This design was run with modified .lib files in place of the original ASAP7 PDK's. Gate delays, capacitances and power were changed (see the excerpt below), so these are not the results of the original ASAP7. The PDK's .lef, .gds and wire RC files are unchanged.

`src/rtl/reg_write_arbiter.sv`:
```
// Two-requester register-file write arbiter: one buffer entry per requester, a single write port.
// Define REGWR_RR_EN for round-robin arbitration between unequal addresses (default: B over A).
module reg_write_arbiter (
    input  logic       CLK,
    input  logic       RESET,
    input  logic       BUSYWAIT,
    input  logic       A_REQ,
    input  logic [2:0] A_ADDR,
    input  logic [7:0] A_DATA,
    input  logic       B_REQ,
    input  logic [2:0] B_ADDR,
    input  logic [7:0] B_DATA,
    output logic       A_ACK,
    output logic       B_ACK,
    output logic       WRITE,
    output logic [2:0] INADDRESS,
    output logic [7:0] IN
);

    typedef enum logic {IDLE, WR} state_t;

    state_t     state, state_next;
    logic       a_valid, b_valid;
    logic [2:0] a_addr, b_addr;
    logic [7:0] a_data, b_data;
    logic       a_older;
    logic       a_hold, b_hold;
    logic [2:0] out_addr;
    logic [7:0] out_data;
    logic       a_cap, b_cap;
    logic       load, sel_a;
    logic       a_free, b_free;
    logic       a_stays, b_stays;
    logic       a_older_next;
`ifdef REGWR_RR_EN
    logic       rr_b;
`endif

    // A level held after ACK is the same request; a new one needs REQ to drop first.
    assign a_cap = A_REQ && !a_valid && !A_ACK && !a_hold;
    assign b_cap = B_REQ && !b_valid && !B_ACK && !b_hold;

    always_comb begin
        sel_a = a_valid;
        if (a_valid && b_valid) begin
            if (a_addr == b_addr) begin
                sel_a = a_older;
            end else begin
`ifdef REGWR_RR_EN
                sel_a = !rr_b;
`else
                sel_a = 1'b0;
`endif
            end
        end
    end

    assign load    = (a_valid || b_valid) && ((state == IDLE) || !BUSYWAIT);
    assign a_free  = load && sel_a;
    assign b_free  = load && !sel_a;
    assign a_stays = a_valid && !a_free;
    assign b_stays = b_valid && !b_free;

    // The surviving entry is older than any newcomer; simultaneous captures favour A.
    always_comb begin
        if (a_stays && b_stays) begin
            a_older_next = a_older;
        end else if (b_stays) begin
            a_older_next = 1'b0;
        end else begin
            a_older_next = 1'b1;
        end
    end

    always_ff @(posedge CLK) begin
        if (RESET) begin
            state <= IDLE;
        end else begin
            state <= state_next;
        end
    end

    always_comb begin
        state_next = state;
        case (state)
            IDLE: begin
                if (a_valid || b_valid) begin
                    state_next = WR;
                end
            end
            WR: begin
                if (BUSYWAIT) begin
                    state_next = WR;
                end else if (a_valid || b_valid) begin
                    state_next = WR;
                end else begin
                    state_next = IDLE;
                end
            end
            default: state_next = IDLE;
        endcase
    end

    always_comb begin
        WRITE     = (state == WR);
        INADDRESS = out_addr;
        IN        = out_data;
    end

    always_ff @(posedge CLK) begin
        if (RESET) begin
            a_valid  <= 1'b0;
            b_valid  <= 1'b0;
            a_addr   <= '0;
            b_addr   <= '0;
            a_data   <= '0;
            b_data   <= '0;
            a_older  <= 1'b0;
            a_hold   <= 1'b0;
            b_hold   <= 1'b0;
            A_ACK    <= 1'b0;
            B_ACK    <= 1'b0;
            out_addr <= '0;
            out_data <= '0;
`ifdef REGWR_RR_EN
            rr_b     <= 1'b0;
`endif
        end else begin
            A_ACK   <= a_cap;
            B_ACK   <= b_cap;
            a_hold  <= A_REQ && (a_hold || a_cap);
            b_hold  <= B_REQ && (b_hold || b_cap);
            a_valid <= a_cap || a_stays;
            b_valid <= b_cap || b_stays;
            a_older <= a_older_next;
            if (a_cap) begin
                a_addr <= A_ADDR;
                a_data <= A_DATA;
            end
            if (b_cap) begin
                b_addr <= B_ADDR;
                b_data <= B_DATA;
            end
            if (load) begin
                out_addr <= sel_a ? a_addr : b_addr;
                out_data <= sel_a ? a_data : b_data;
`ifdef REGWR_RR_EN
                rr_b     <= sel_a;
`endif
            end
        end
    end

endmodule

```
`config.mk`:
```
export PLATFORM = asap7
export DESIGN_NAME = reg_write_arbiter
export DESIGN_NICKNAME = d
export VERILOG_FILES = /design/src/rtl/reg_write_arbiter.sv
export SDC_FILE = /design/constraint.sdc
export NUM_CORES = 1
export LEC_CHECK = 0
export ABC_AREA = 1
export BC_NLDM_LIB_FILES = /design/modified/asap7sc7p5t_AO_RVT_FF_nldm_211120.lib /design/modified/asap7sc7p5t_INVBUF_RVT_FF_nldm_220122.lib /design/modified/asap7sc7p5t_OA_RVT_FF_nldm_211120.lib /design/modified/asap7sc7p5t_SIMPLE_RVT_FF_nldm_211120.lib /design/modified/asap7sc7p5t_SEQ_RVT_FF_nldm_220123.lib
export BUFFER_PORTS_ARGS = -buffer_cell BUFx2_ASAP7_75t_R
export CAP_MARGIN = 10
export CORE_UTILIZATION = 36
export CORNER = BC
export CTS_CLUSTER_SIZE = 12
export DETAILED_ROUTE_END_ITERATION = 12
export PLACE_DENSITY = 0.62
export SETUP_SLACK_MARGIN = 40.0
export SLEW_MARGIN = 20
export SYNTH_ARGS = -nofsm -noshare
export SYNTH_HDL_FRONTEND = slang
export SYNTH_SLANG_ARGS = --single-unit
```
`constraint.sdc`:
```
# times in ps, capacitances in fF
create_clock -name CLK -period 212 [get_ports CLK]
set_input_delay 21.2 -clock CLK [delete_from_list [all_inputs] [get_ports CLK]]
set_output_delay 21.2 -clock CLK [all_outputs]
set_load 2 [all_outputs]
```
`asap7_excerpts/config.mk`:
```
# Some lines of asap7/config.mk
# The design's config.mk overrides what is set with ?=.
export DONT_USE_CELLS          = *x1p*_ASAP7* *xp*_ASAP7*
export DONT_USE_CELLS          += SDF* ICG*
export MIN_ROUTING_LAYER       ?= M2
export MIN_CLK_ROUTING_LAYER   ?= M4
export MAX_ROUTING_LAYER       ?= M7
```
`asap7_excerpts/tech.lef`:
```
# Some lines of asap7/lef/asap7_tech_1x_201209.lef
LAYER M2
  TYPE ROUTING ;
  DIRECTION HORIZONTAL ;
  WIDTH 0.018 ;
  PITCH 0.045 0.036 ;
END M2
LAYER M3
  TYPE ROUTING ;
  DIRECTION VERTICAL ;
  PITCH 0.036 ;
  WIDTH 0.018 ;
END M3
LAYER M4
  TYPE ROUTING ;
  DIRECTION HORIZONTAL ;
  PITCH 0.048 ;
  WIDTH 0.024 ;
END M4
LAYER M5
  TYPE ROUTING ;
  DIRECTION VERTICAL ;
  PITCH 0.048 ;
  WIDTH 0.024 ;
END M5
LAYER M6
  TYPE ROUTING ;
  DIRECTION HORIZONTAL ;
  PITCH 0.064 ;
  WIDTH 0.032 ;
END M6
LAYER M7
  TYPE ROUTING ;
  DIRECTION VERTICAL ;
  PITCH 0.064 ;
  WIDTH 0.032 ;
  TYPE ROUTING ;
  DIRECTION VERTICAL ;
END M7
# Some lines of asap7/lef/asap7sc7p5t_28_R_1x_220121a.lef
SITE asap7sc7p5t
  CLASS CORE ;
  SIZE 0.054 BY 0.270 ;
END asap7sc7p5t
```
`asap7_excerpts/setRC.tcl`:
```
# Some lines of asap7/setRC.tcl
# Resistance in kohm and capacitance in fF, per um of wire. Final timing uses extracted values instead.
set_layer_rc -layer M2 -resistance 4.62311E-02 -capacitance 1.84542E-01
set_layer_rc -layer M3 -resistance 3.63251E-02 -capacitance 1.53955E-01
set_layer_rc -layer M4 -resistance 2.03083E-02 -capacitance 1.89434E-01
set_layer_rc -layer M5 -resistance 1.93005E-02 -capacitance 1.71593E-01
set_layer_rc -layer M6 -resistance 1.18619E-02 -capacitance 1.76146E-01
set_layer_rc -layer M7 -resistance 1.25311E-02 -capacitance 1.47030E-01
set_wire_rc -signal -resistance 3.23151E-02 -capacitance 1.73323E-01
set_wire_rc -clock -resistance 5.13971E-02 -capacitance 1.44549E-01
```
`asap7_excerpts/modified/cells.lib`:
```
/* Modified .lib (not the original ASAP7 values) */
/* An excerpt, not the whole library; the values are the modified ones that the flow read. It holds,
   for a selection of cell families, the type with the most total area after synthesis. Some cells
   of the worst setup path after layout are included. Delay tables are given for some arcs of that
   path, cut to the rows and columns near its slews and loads. Where several tables fit an arc's
   edges, the slowest sets its delay; tables that set no delay on this path are left out. The other
   tables are samples, cut to their first index points. Units and nominal conditions, the same in
   each file, are given once. Everything else is left out. */
/* /design/modified/asap7sc7p5t_AO_RVT_FF_nldm_211120.lib (modified) */
library (asap7sc7p5t_AO_RVT_FF_nldm_211120) {
  delay_model : table_lookup;
  capacitive_load_unit (1,ff);
  leakage_power_unit : "1pW";
  time_unit : "1ps";
  voltage_unit : "1V";
  nom_voltage : 0.77;
  lu_table_template (delay_template_7x7_x1) {
    variable_1 : input_net_transition;
    variable_2 : total_output_net_capacitance;
  }
  power_lut_template (power_template_7x7_x1) {
    variable_1 : input_transition_time;
    variable_2 : total_output_net_capacitance;
  }
  cell (AO21x1_ASAP7_75t_R) {
    area : 0.08748;
    pin (Y) {
      direction : output;
      function : "(A1 * A2) + (B)";
      timing () {
        related_pin : "A1";
        timing_sense : positive_unate;
        timing_type : combinational;
        cell_fall (delay_template_7x7_x1) {
          index_1 ("40, 80");
          index_2 ("1.44, 2.88, 5.76");
          values ( \
            "21.5726, 24.9299, 30.9894", \
            "26.8845, 30.1886, 36.3477" \
          );
        }
      }
    }
    pin (A1) {
      direction : input;
      capacitance : 0.601408;
    }
    pin (A2) {
      direction : input;
      capacitance : 0.615148;
    }
    pin (B) {
      direction : input;
      capacitance : 0.615429;
    }
  }
  cell (AOI21x1_ASAP7_75t_R) {
    area : 0.11664;
    leakage_power () {
      value : 55.7469;
    }
    pin (Y) {
      direction : output;
      function : "(!A1 * !B) + (!A2 * !B)";
      timing () {
        related_pin : "B";
        timing_sense : negative_unate;
        timing_type : combinational;
        when : "(A1 * !A2)";
        cell_rise (delay_template_7x7_x1) {
          index_1 ("5, 10, 20");
          index_2 ("0.36, 0.72, 1.44");
          values ( \
            "5.66073, 6.51386, 8.14445", \
            "6.92303, 7.77835, 9.42784", \
            "8.70053, 9.8421, 11.915" \
          );
        }
      }
      internal_power () {
        related_pin : "B";
        when : "(!A1 * !A2)";
        rise_power (power_template_7x7_x1) {
          index_1 ("5, 10, 20");
          index_2 ("0.36, 0.72, 1.44");
          values ( \
            "0.548912, 0.556994, 0.565393", \
            "0.539674, 0.544158, 0.552067", \
            "0.546849, 0.548452, 0.55133" \
          );
        }
      }
    }
    pin (A1) {
      direction : input;
      capacitance : 1.2026;
    }
    pin (A2) {
      direction : input;
      capacitance : 1.05708;
    }
    pin (B) {
      direction : input;
      capacitance : 1.20437;
    }
  }
}
/* /design/modified/asap7sc7p5t_INVBUF_RVT_FF_nldm_220122.lib (modified) */
library (asap7sc7p5t_INVBUF_RVT_FF_nldm_211120) {
  lu_table_template (delay_template_7x7_x1) {
    variable_1 : input_net_transition;
    variable_2 : total_output_net_capacitance;
  }
  power_lut_template (power_template_7x7_x1) {
    variable_1 : input_transition_time;
    variable_2 : total_output_net_capacitance;
  }
  cell (BUFx6f_ASAP7_75t_R) {
    area : 0.1458;
    leakage_power () {
      value : 289.632;
    }
    pin (Y) {
      direction : output;
      function : "A";
      timing () {
        related_pin : "A";
        timing_sense : positive_unate;
        timing_type : combinational;
        cell_rise (delay_template_7x7_x1) {
          index_1 ("5, 10");
          index_2 ("2.88, 5.76");
          values ( \
            "12.5212, 14.4237", \
            "14.2858, 16.1787" \
          );
        }
      }
    }
    pin (A) {
      direction : input;
      capacitance : 0.91988;
    }
  }
  cell (INVx1_ASAP7_75t_R) {
    area : 0.04374;
    leakage_power () {
      value : 28.7023;
    }
    pin (Y) {
      direction : output;
      function : "!A";
      internal_power () {
        related_pin : "A";
        rise_power (power_template_7x7_x1) {
          index_1 ("5, 10");
          index_2 ("0.72, 1.44");
          values ( \
            "0.145186, 0.149528", \
            "0.139789, 0.142403" \
          );
        }
      }
    }
    pin (A) {
      direction : input;
      capacitance : 0.519624;
    }
  }
  cell (INVx2_ASAP7_75t_R) {
    area : 0.05832;
    pin (Y) {
      direction : output;
      function : "!A";
      timing () {
        related_pin : "A";
        timing_sense : negative_unate;
        timing_type : combinational;
        cell_fall (delay_template_7x7_x1) {
          index_1 ("10, 20");
          index_2 ("11.52, 23.04, 46.08");
          values ( \
            "14.8522, 25.8887, 48.104", \
            "17.4385, 28.521, 50.5803" \
          );
        }
      }
    }
    pin (A) {
      direction : input;
      capacitance : 1.00354;
    }
  }
}
/* /design/modified/asap7sc7p5t_OA_RVT_FF_nldm_211120.lib (modified) */
library (asap7sc7p5t_OA_RVT_FF_nldm_211120) {
  lu_table_template (delay_template_7x7_x1) {
    variable_1 : input_net_transition;
    variable_2 : total_output_net_capacitance;
  }
  cell (OA211x2_ASAP7_75t_R) {
    area : 0.11664;
    leakage_power () {
      value : 96.6856;
    }
    pin (Y) {
      direction : output;
      function : "(A1 * B * C) + (A2 * B * C)";
      timing () {
        related_pin : "A1";
        timing_sense : positive_unate;
        timing_type : combinational;
        cell_rise (delay_template_7x7_x1) {
          index_1 ("5, 10, 20");
          index_2 ("1.44, 2.88");
          values ( \
            "26.3282, 30.2512", \
            "28.259, 32.0518", \
            "31.9765, 35.8613" \
          );
        }
      }
    }
    pin (A1) {
      direction : input;
      capacitance : 0.508696;
    }
    pin (A2) {
      direction : input;
      capacitance : 0.536194;
    }
    pin (B) {
      direction : input;
      capacitance : 0.410796;
    }
    pin (C) {
      direction : input;
      capacitance : 0.420425;
    }
  }
}
/* /design/modified/asap7sc7p5t_SIMPLE_RVT_FF_nldm_211120.lib (modified) */
library (asap7sc7p5t_SIMPLE_RVT_FF_nldm_250407) {
  lu_table_template (delay_template_7x7) {
    variable_1 : input_net_transition;
    variable_2 : total_output_net_capacitance;
  }
  cell (AND2x4_ASAP7_75t_R) {
    area : 0.1458;
    pin (Y) {
      direction : output;
      function : "(A * B)";
      timing () {
        related_pin : "B";
        timing_sense : positive_unate;
        timing_type : combinational;
        cell_rise (delay_template_7x7) {
          index_1 ("10, 20, 40");
          index_2 ("2.88, 5.76");
          values ( \
            "22.4841, 26.0977", \
            "26.2225, 29.8574", \
            "31.0816, 34.7672" \
          );
        }
      }
    }
    pin (A) {
      direction : input;
      capacitance : 0.913915;
    }
    pin (B) {
      direction : input;
      capacitance : 0.880713;
    }
  }
  cell (AND3x4_ASAP7_75t_R) {
    area : 0.20412;
    cell_leakage_power : 202.146;
    leakage_power () {
      value : 202.146;
    }
    pin (Y) {
      direction : output;
      function : "(A * B * C)";
    }
    pin (A) {
      direction : input;
      capacitance : 0.879061;
    }
    pin (B) {
      direction : input;
      capacitance : 0.842975;
    }
    pin (C) {
      direction : input;
      capacitance : 0.871714;
    }
  }
  cell (NAND2x1_ASAP7_75t_R) {
    area : 0.08748;
    cell_leakage_power : 70.1019;
    leakage_power () {
      value : 70.1019;
    }
    pin (Y) {
      direction : output;
      function : "(!A) + (!B)";
    }
    pin (A) {
      direction : input;
      capacitance : 0.938713;
    }
    pin (B) {
      direction : input;
      capacitance : 0.940078;
    }
  }
  cell (NAND2x2_ASAP7_75t_R) {
    area : 0.1458;
    pin (Y) {
      direction : output;
      function : "(!A) + (!B)";
      timing () {
        related_pin : "B";
        timing_sense : negative_unate;
        timing_type : combinational;
        cell_rise (delay_template_7x7) {
          index_1 ("20, 40, 80");
          index_2 ("1.44, 2.88");
          values ( \
            "10.3737, 13.2241", \
            "13.7401, 17.4451", \
            "18.7746, 23.6623" \
          );
        }
      }
    }
    pin (A) {
      direction : input;
      capacitance : 1.82621;
    }
    pin (B) {
      direction : input;
      capacitance : 1.93293;
    }
  }
  cell (NOR2x1_ASAP7_75t_R) {
    area : 0.08748;
    cell_leakage_power : 35.3221;
    leakage_power () {
      value : 35.3221;
    }
    pin (Y) {
      direction : output;
      function : "(!A * !B)";
      timing () {
        related_pin : "A";
        timing_sense : negative_unate;
        timing_type : combinational;
        cell_rise (delay_template_7x7) {
          index_1 ("5, 10");
          index_2 ("0.72, 1.44, 2.88");
          values ( \
            "8.16867, 10.443, 14.8912", \
            "9.63594, 11.9828, 16.4533" \
          );
        }
      }
    }
    pin (A) {
      direction : input;
      capacitance : 0.729925;
    }
    pin (B) {
      direction : input;
      capacitance : 0.739807;
    }
  }
  cell (XNOR2x2_ASAP7_75t_R) {
    area : 0.16038;
    cell_leakage_power : 104.968;
    leakage_power () {
      value : 104.968;
    }
    pin (Y) {
      direction : output;
      function : "(A * B) + (!A * !B)";
      timing () {
        related_pin : "A";
        timing_sense : non_unate;
        timing_type : combinational;
        cell_rise (delay_template_7x7) {
          index_1 ("5, 10, 20");
          index_2 ("1.44, 2.88, 5.76");
          values ( \
            "17.0029, 18.8622, 22.2003", \
            "17.9504, 19.8141, 23.1488", \
            "19.6086, 21.4699, 24.8132" \
          );
        }
      }
    }
    pin (A) {
      direction : input;
      capacitance : 0.822502;
    }
    pin (B) {
      direction : input;
      capacitance : 0.770898;
    }
  }
}
/* /design/modified/asap7sc7p5t_SEQ_RVT_FF_nldm_220123.lib (modified) */
library (asap7sc7p5t_SEQ_RVT_FF_nldm_220123) {
  lu_table_template (delay_template_7x7) {
    variable_1 : input_net_transition;
    variable_2 : total_output_net_capacitance;
  }
  power_lut_template (passive_power_template_7x1) {
    variable_1 : input_transition_time;
  }
  cell (DFFHQNx1_ASAP7_75t_R) {
    area : 0.2916;
    leakage_power () {
      value : 147.684;
    }
    pin (QN) {
      direction : output;
      function : "IQN";
    }
    pin (CLK) {
      direction : input;
      capacitance : 0.51157;
      internal_power () {
        when : "(!D * !QN)";
        fall_power (passive_power_template_7x1) {
          index_1 ("5, 10");
          values ( \
            "0.671543, 0.666122" \
          );
        }
      }
    }
    pin (D) {
      direction : input;
      capacitance : 0.608923;
    }
    ff (IQN,IQNN) {
      clocked_on : "CLK";
      next_state : "!D";
    }
  }
  cell (DFFHQNx2_ASAP7_75t_R) {
    area : 0.30618;
    pin (QN) {
      direction : output;
      function : "IQN";
      timing () {
        related_pin : "CLK";
        timing_sense : non_unate;
        timing_type : rising_edge;
        cell_fall (delay_template_7x7) {
          index_1 ("10, 20, 40, 80");
          index_2 ("2.88, 5.76, 11.52, 23.04");
          values ( \
            "42.3497, 48.4169, 57.5221, 72.2322", \
            "44.8918, 50.9584, 60.0641, 74.7748", \
            "48.5671, 54.63, 63.7342, 78.4484", \
            "53.3802, 59.4518, 68.5449, 83.2727" \
          );
        }
      }
    }
    pin (CLK) {
      direction : input;
      capacitance : 0.51152;
    }
    pin (D) {
      direction : input;
      capacitance : 0.609122;
    }
    ff (IQN,IQNN) {
      clocked_on : "CLK";
      next_state : "!D";
    }
  }
}
```
Results with the modified .lib:
==> Cells and area after synthesis, for the excerpt's cell types <==
{ "synth_cells_by_type": {"columns": ["lib_cell", "count", "area_um2"], "rows": [
  ["DFFHQNx1", 41, 11.956],
  ["AOI21x1", 51, 5.949],
  ["AO21x1", 44, 3.849],
  ["INVx1", 55, 2.406],
  ["BUFx6f", 7, 1.021],
  ["NAND2x1", 6, 0.525],
  ["INVx2", 8, 0.467],
  ["NAND2x2", 3, 0.437],
  ["NOR2x1", 5, 0.437],
  ["AND3x4", 2, 0.408],
  ["XNOR2x2", 2, 0.321],
  ["OA211x2", 2, 0.233],
  ["AND2x4", 1, 0.146],
  ["other types (8)", 14, 1.866],
  ["total", 241, 30.020]
]} }

==> Worst setup path after layout, arc by arc <==
Extracted parasitics: loads include the wires, and delays are computed at the effective capacitance, not at the whole load.
{ "layout_launch": {"kind": "reg2reg", "launch_clk_at_ps": 42.1} }
{ "layout_path_arcs": {"columns": ["lib_cell", "arc", "edges", "input_wire_delay_ps", "in_slew_ps", "output_load_fF", "arc_delay_ps"], "rows": [
  ["DFFHQNx2", "CLK to QN", "rise to fall", 0.0, 30.9, 8.87, 57.4],
  ["NAND2x2", "B to Y", "fall to rise", 1.1, 35.9, 1.70, 13.7],
  ["AND2x4", "B to Y", "rise to rise", 0.1, 16.1, 2.29, 24.0],
  ["INVx2", "A to Y", "rise to fall", 0.1, 11.1, 23.32, 24.7],
  ["AO21x1", "A1 to Y", "fall to fall", 2.0, 54.0, 1.45, 23.4],
  ["AOI21x1", "B to Y", "fall to rise", 0.1, 10.1, 0.66, 7.7]
]} }
{ "layout_path_end": {"arrival_ps": 196.5, "required_ps": 245.2, "setup_slack_ps": 48.7} }

Results with the modified .lib:
==> metrics.cfg <==
[grt]
grt-ovfl-total = 0
grt_usage_pct = 5.34
grt_max_degree = 23
grt_pass1_vias = 2032
grt_pass1_wl_um = 855

[yosys]
ys_ff_latch = 41
synth.net_count = 268
ys.warnings.count = 1
avgSynthCellArea_um2 = 0.125
seq_area_frac_synth_pct = 39.8
synthCells = 241
syn_area_um2 = 30.0
synth_cell_types = 21

[drt]
avgRoutedWirePerCell_um = 1.40
m4_length_um = 33
m2_length_um = 210
dr.pass1.iters = 3
ant_nets = 0
num_vias = 1959
finalWirelength_um = 510
drt_iter0_drc = 24
via_per_inst = 5.40
route.detailed.drc = 0
wl_m3_um = 242
routed.top_layer = M5

[timing]
worst_pin_slew_ps = 64.0
period_needed_ps = 163
final.setup_skew_ps = 4.40
finalHoldViolCount = 0
setup_viol = 0
tns_ps = 0
fin_ws_ps = 48.7
rsz0062_at_grt = false
finalCritPeriodShare_pct = 77.0
max_freq_ghz = 6.12
maxSlewHeadroom_pct = 80.0
finalMaxSlewViolations = 0

[critical_path]
cp_max_fo = 22
cp.required_ps = 245
cp_slowest_stage_delay_ps = 57
reg2reg_from = a_valid$_SDFF_PP0_
rr_worst_depth = 5
critPathKind = flop to flop
critPathSlowestCell = DFFHQNx2
r2r_slack_ps = 49
worstReg2RegEnd = IN[7]$_SDFFE_PP0P_
crit_arrival_ps = 197
cp-start-kind = flop
crit_path_end_kind = flop
path_cells = NAND2x2 -> AND2x4 -> INVx2 -> AO21x1 -> AOI21x1

[finish]
stdcell_count = 363
syn2layout_area_growth_pct = 16.9
fin_nets = 324
num_antenna_cells = 0
fill_cells = 451
drive_above_1_share_pct = 32.3
post-route-util_pct = 43.4

[clocking]
cts_buffer_depth = 2
clk_pin_slew_ps = 31
cts_made_buffers = 5
cts_tree = built
htree_levels = 2
cts-root-buf = BUFx2
postCtsSetupBuffers = 0
insertion_delay_ps = 42
clock-sinks = 41

[floorplan]
fp-row-count = 33
die-area_um2 = 124
die_w_um = 11.1
dieHeight_um = 11.1
core_area_um2 = 80.8
pin_count = 41
initial_core_util_pct = 37.1

[pwr]
irDropWorstVdd_v = 0.00476
pwr_density_cell_mw_per_mm2 = 22200
p_leak_nw = 16.3
totalPowerFinal_mw = 0.778

[placement]
placedCellCount = 334
io_buffers = 40
pre_cts_slack_ps = 45.4
gp_congestion = 0.507
place_hpwl_um = 379

[worst_hold_path]
worstHoldStart = BUSYWAIT
hold-path-cell-count = 4
holdCritPathClass = input port to flop
min_delay_worst_endpoint = a_older$_SDFFE_PP0N_

[run]
cap_violations = 0

[status]
status = finished, final reports clean

## metrics by stage
stage	instance area [um^2]	hold slack (ps)
detailed placement	32.9	32.1
global route	35.1	3.13
global placement	32.9	31.7
floorplan	30.0	28.8
finish	35.1	5.72
CTS	35.1	4.25
## synth_stat cells
master    instances  area (um^2)
DFFHQNx1         41         12.0
AOI21x1          51         5.95
BUFx2             2        0.146
BUFx4f            4        0.467
BUFx6f            7         1.02
INVx1            55         2.41
NOR2x1            5        0.437
AND2x4            1        0.146
INVx3             1       0.0729
AO21x1           44         3.85
AND4x1            1        0.102
XOR2x2            1        0.160
XNOR2x2           2        0.321
NAND2x2           3        0.437
NOR2x2            2        0.292
BUFx12f           2        0.525
INVx2             8        0.467
AND3x4            2        0.408
NAND2x1           6        0.525
OA211x2           2        0.233
OA21x2            1        0.102
## critical path: cells and delay by family (launching register included)
kind / cells / cell delay, ps
AND/OR/NAND/NOR: 2 / 38
flip-flops: 1 / 57
AO/OA/AOI/OAI: 2 / 31
buffers and inverters: 1 / 25
## placed cells by master (no fill, tap or decap)
master    instances
NOR2x2            2
XOR2x2            1
OA21x2            1
AND3x4            2
INVx3             2
AND4x1            1
AO21x1           44
BUFx3             1
INVx1            55
DFFHQNx1         39
INVx2             8
NOR2x1            5
NAND2x2           3
XNOR2x2           2
AND2x4            1
BUFx6f            1
BUFx2            67
AOI21x1          51
OA211x2           2
DFFHQNx2          2
NAND2x1           6
INVx4             1
## sequential cells by signal (all words and copies together), names as in the netlist
register and flops:
IN 8, a_data 8, b_data 8, INADDRESS 3, a_addr 3, b_addr 3, A_ACK 1, B_ACK 1
WRITE 1, a_hold 1, a_older 1, a_valid 1, b_hold 1, b_valid 1
## power breakdown
| group | internal (mW) | total [mW] | leakage [nW] | switching (mW) |
|---|---|---|---|---|
| combinational | 0.154 | 0.276 | 9.40 | 0.122 |
| sequential | 0.319 | 0.348 | 6.56 | 0.0296 |
| clock | 0.0593 | 0.153 | 0.342 | 0.0937 |
| total | 0.532 | 0.778 | 16.3 | 0.245 |
## metal layers
metal	track usage [%]	vias to the layer above
M5	2.10	0
M1	-	858
M6	0	0
M4	1.93	27
M3	10.9	55
M7	0	-
M2	11.0	1019
## worst max-delay path by stage
stage / cells past startpoint / end / slack [ps] / start
floorplan: 7 / a_addr[0]$_SDFFE_PP0P_ / 68 / a_valid$_SDFF_PP0_
global placement: 5 / IN[1]$_SDFFE_PP0P_ / 48 / b_valid$_SDFF_PP0_
detailed placement: 5 / IN[1]$_SDFFE_PP0P_ / 45 / a_valid$_SDFF_PP0_
CTS: 5 / IN[5]$_SDFFE_PP0P_ / 44 / a_valid$_SDFF_PP0_
global route: 5 / IN[1]$_SDFFE_PP0P_ / 43 / a_valid$_SDFF_PP0_
finish: 5 / IN[7]$_SDFFE_PP0P_ / 49 / a_valid$_SDFF_PP0_
## final cells by class
cell class	instances	area (um^2)	area share (%)
flip-flops and latches	41	12.0	34.2
repair buffers	64	4.75	13.5
well taps	66	1.92	5.48
multi-input cells	121	13.0	36.9
clock buffers	5	0.365	1.04
inverters	64	2.95	8.39
clock inverters	2	0.160	0.457
## logic make-up (layout without fill, tap and decap cells)
| logic type | after synthesis | after routing | synth area share, % |
|---|---|---|---|
| AOI/OAI and AO/OA | 98 | 98 | 33.8 |
| buffers and inverters | 79 | 135 | 17.0 |
| xor gates and xnor gates | 3 | 3 | 1.60 |
| and+or+nand+nor | 20 | 20 | 7.82 |
| DFF | 41 | 41 | 39.8 |
## timing repair
item                       4_1_cts  5_1_grt
setup endpoints to repair        0       10
resized for setup                0        2
hold endpoints to repair        22        0
hold buffers                    22        0
Note: power is estimated with default switching activity, not from simulation.
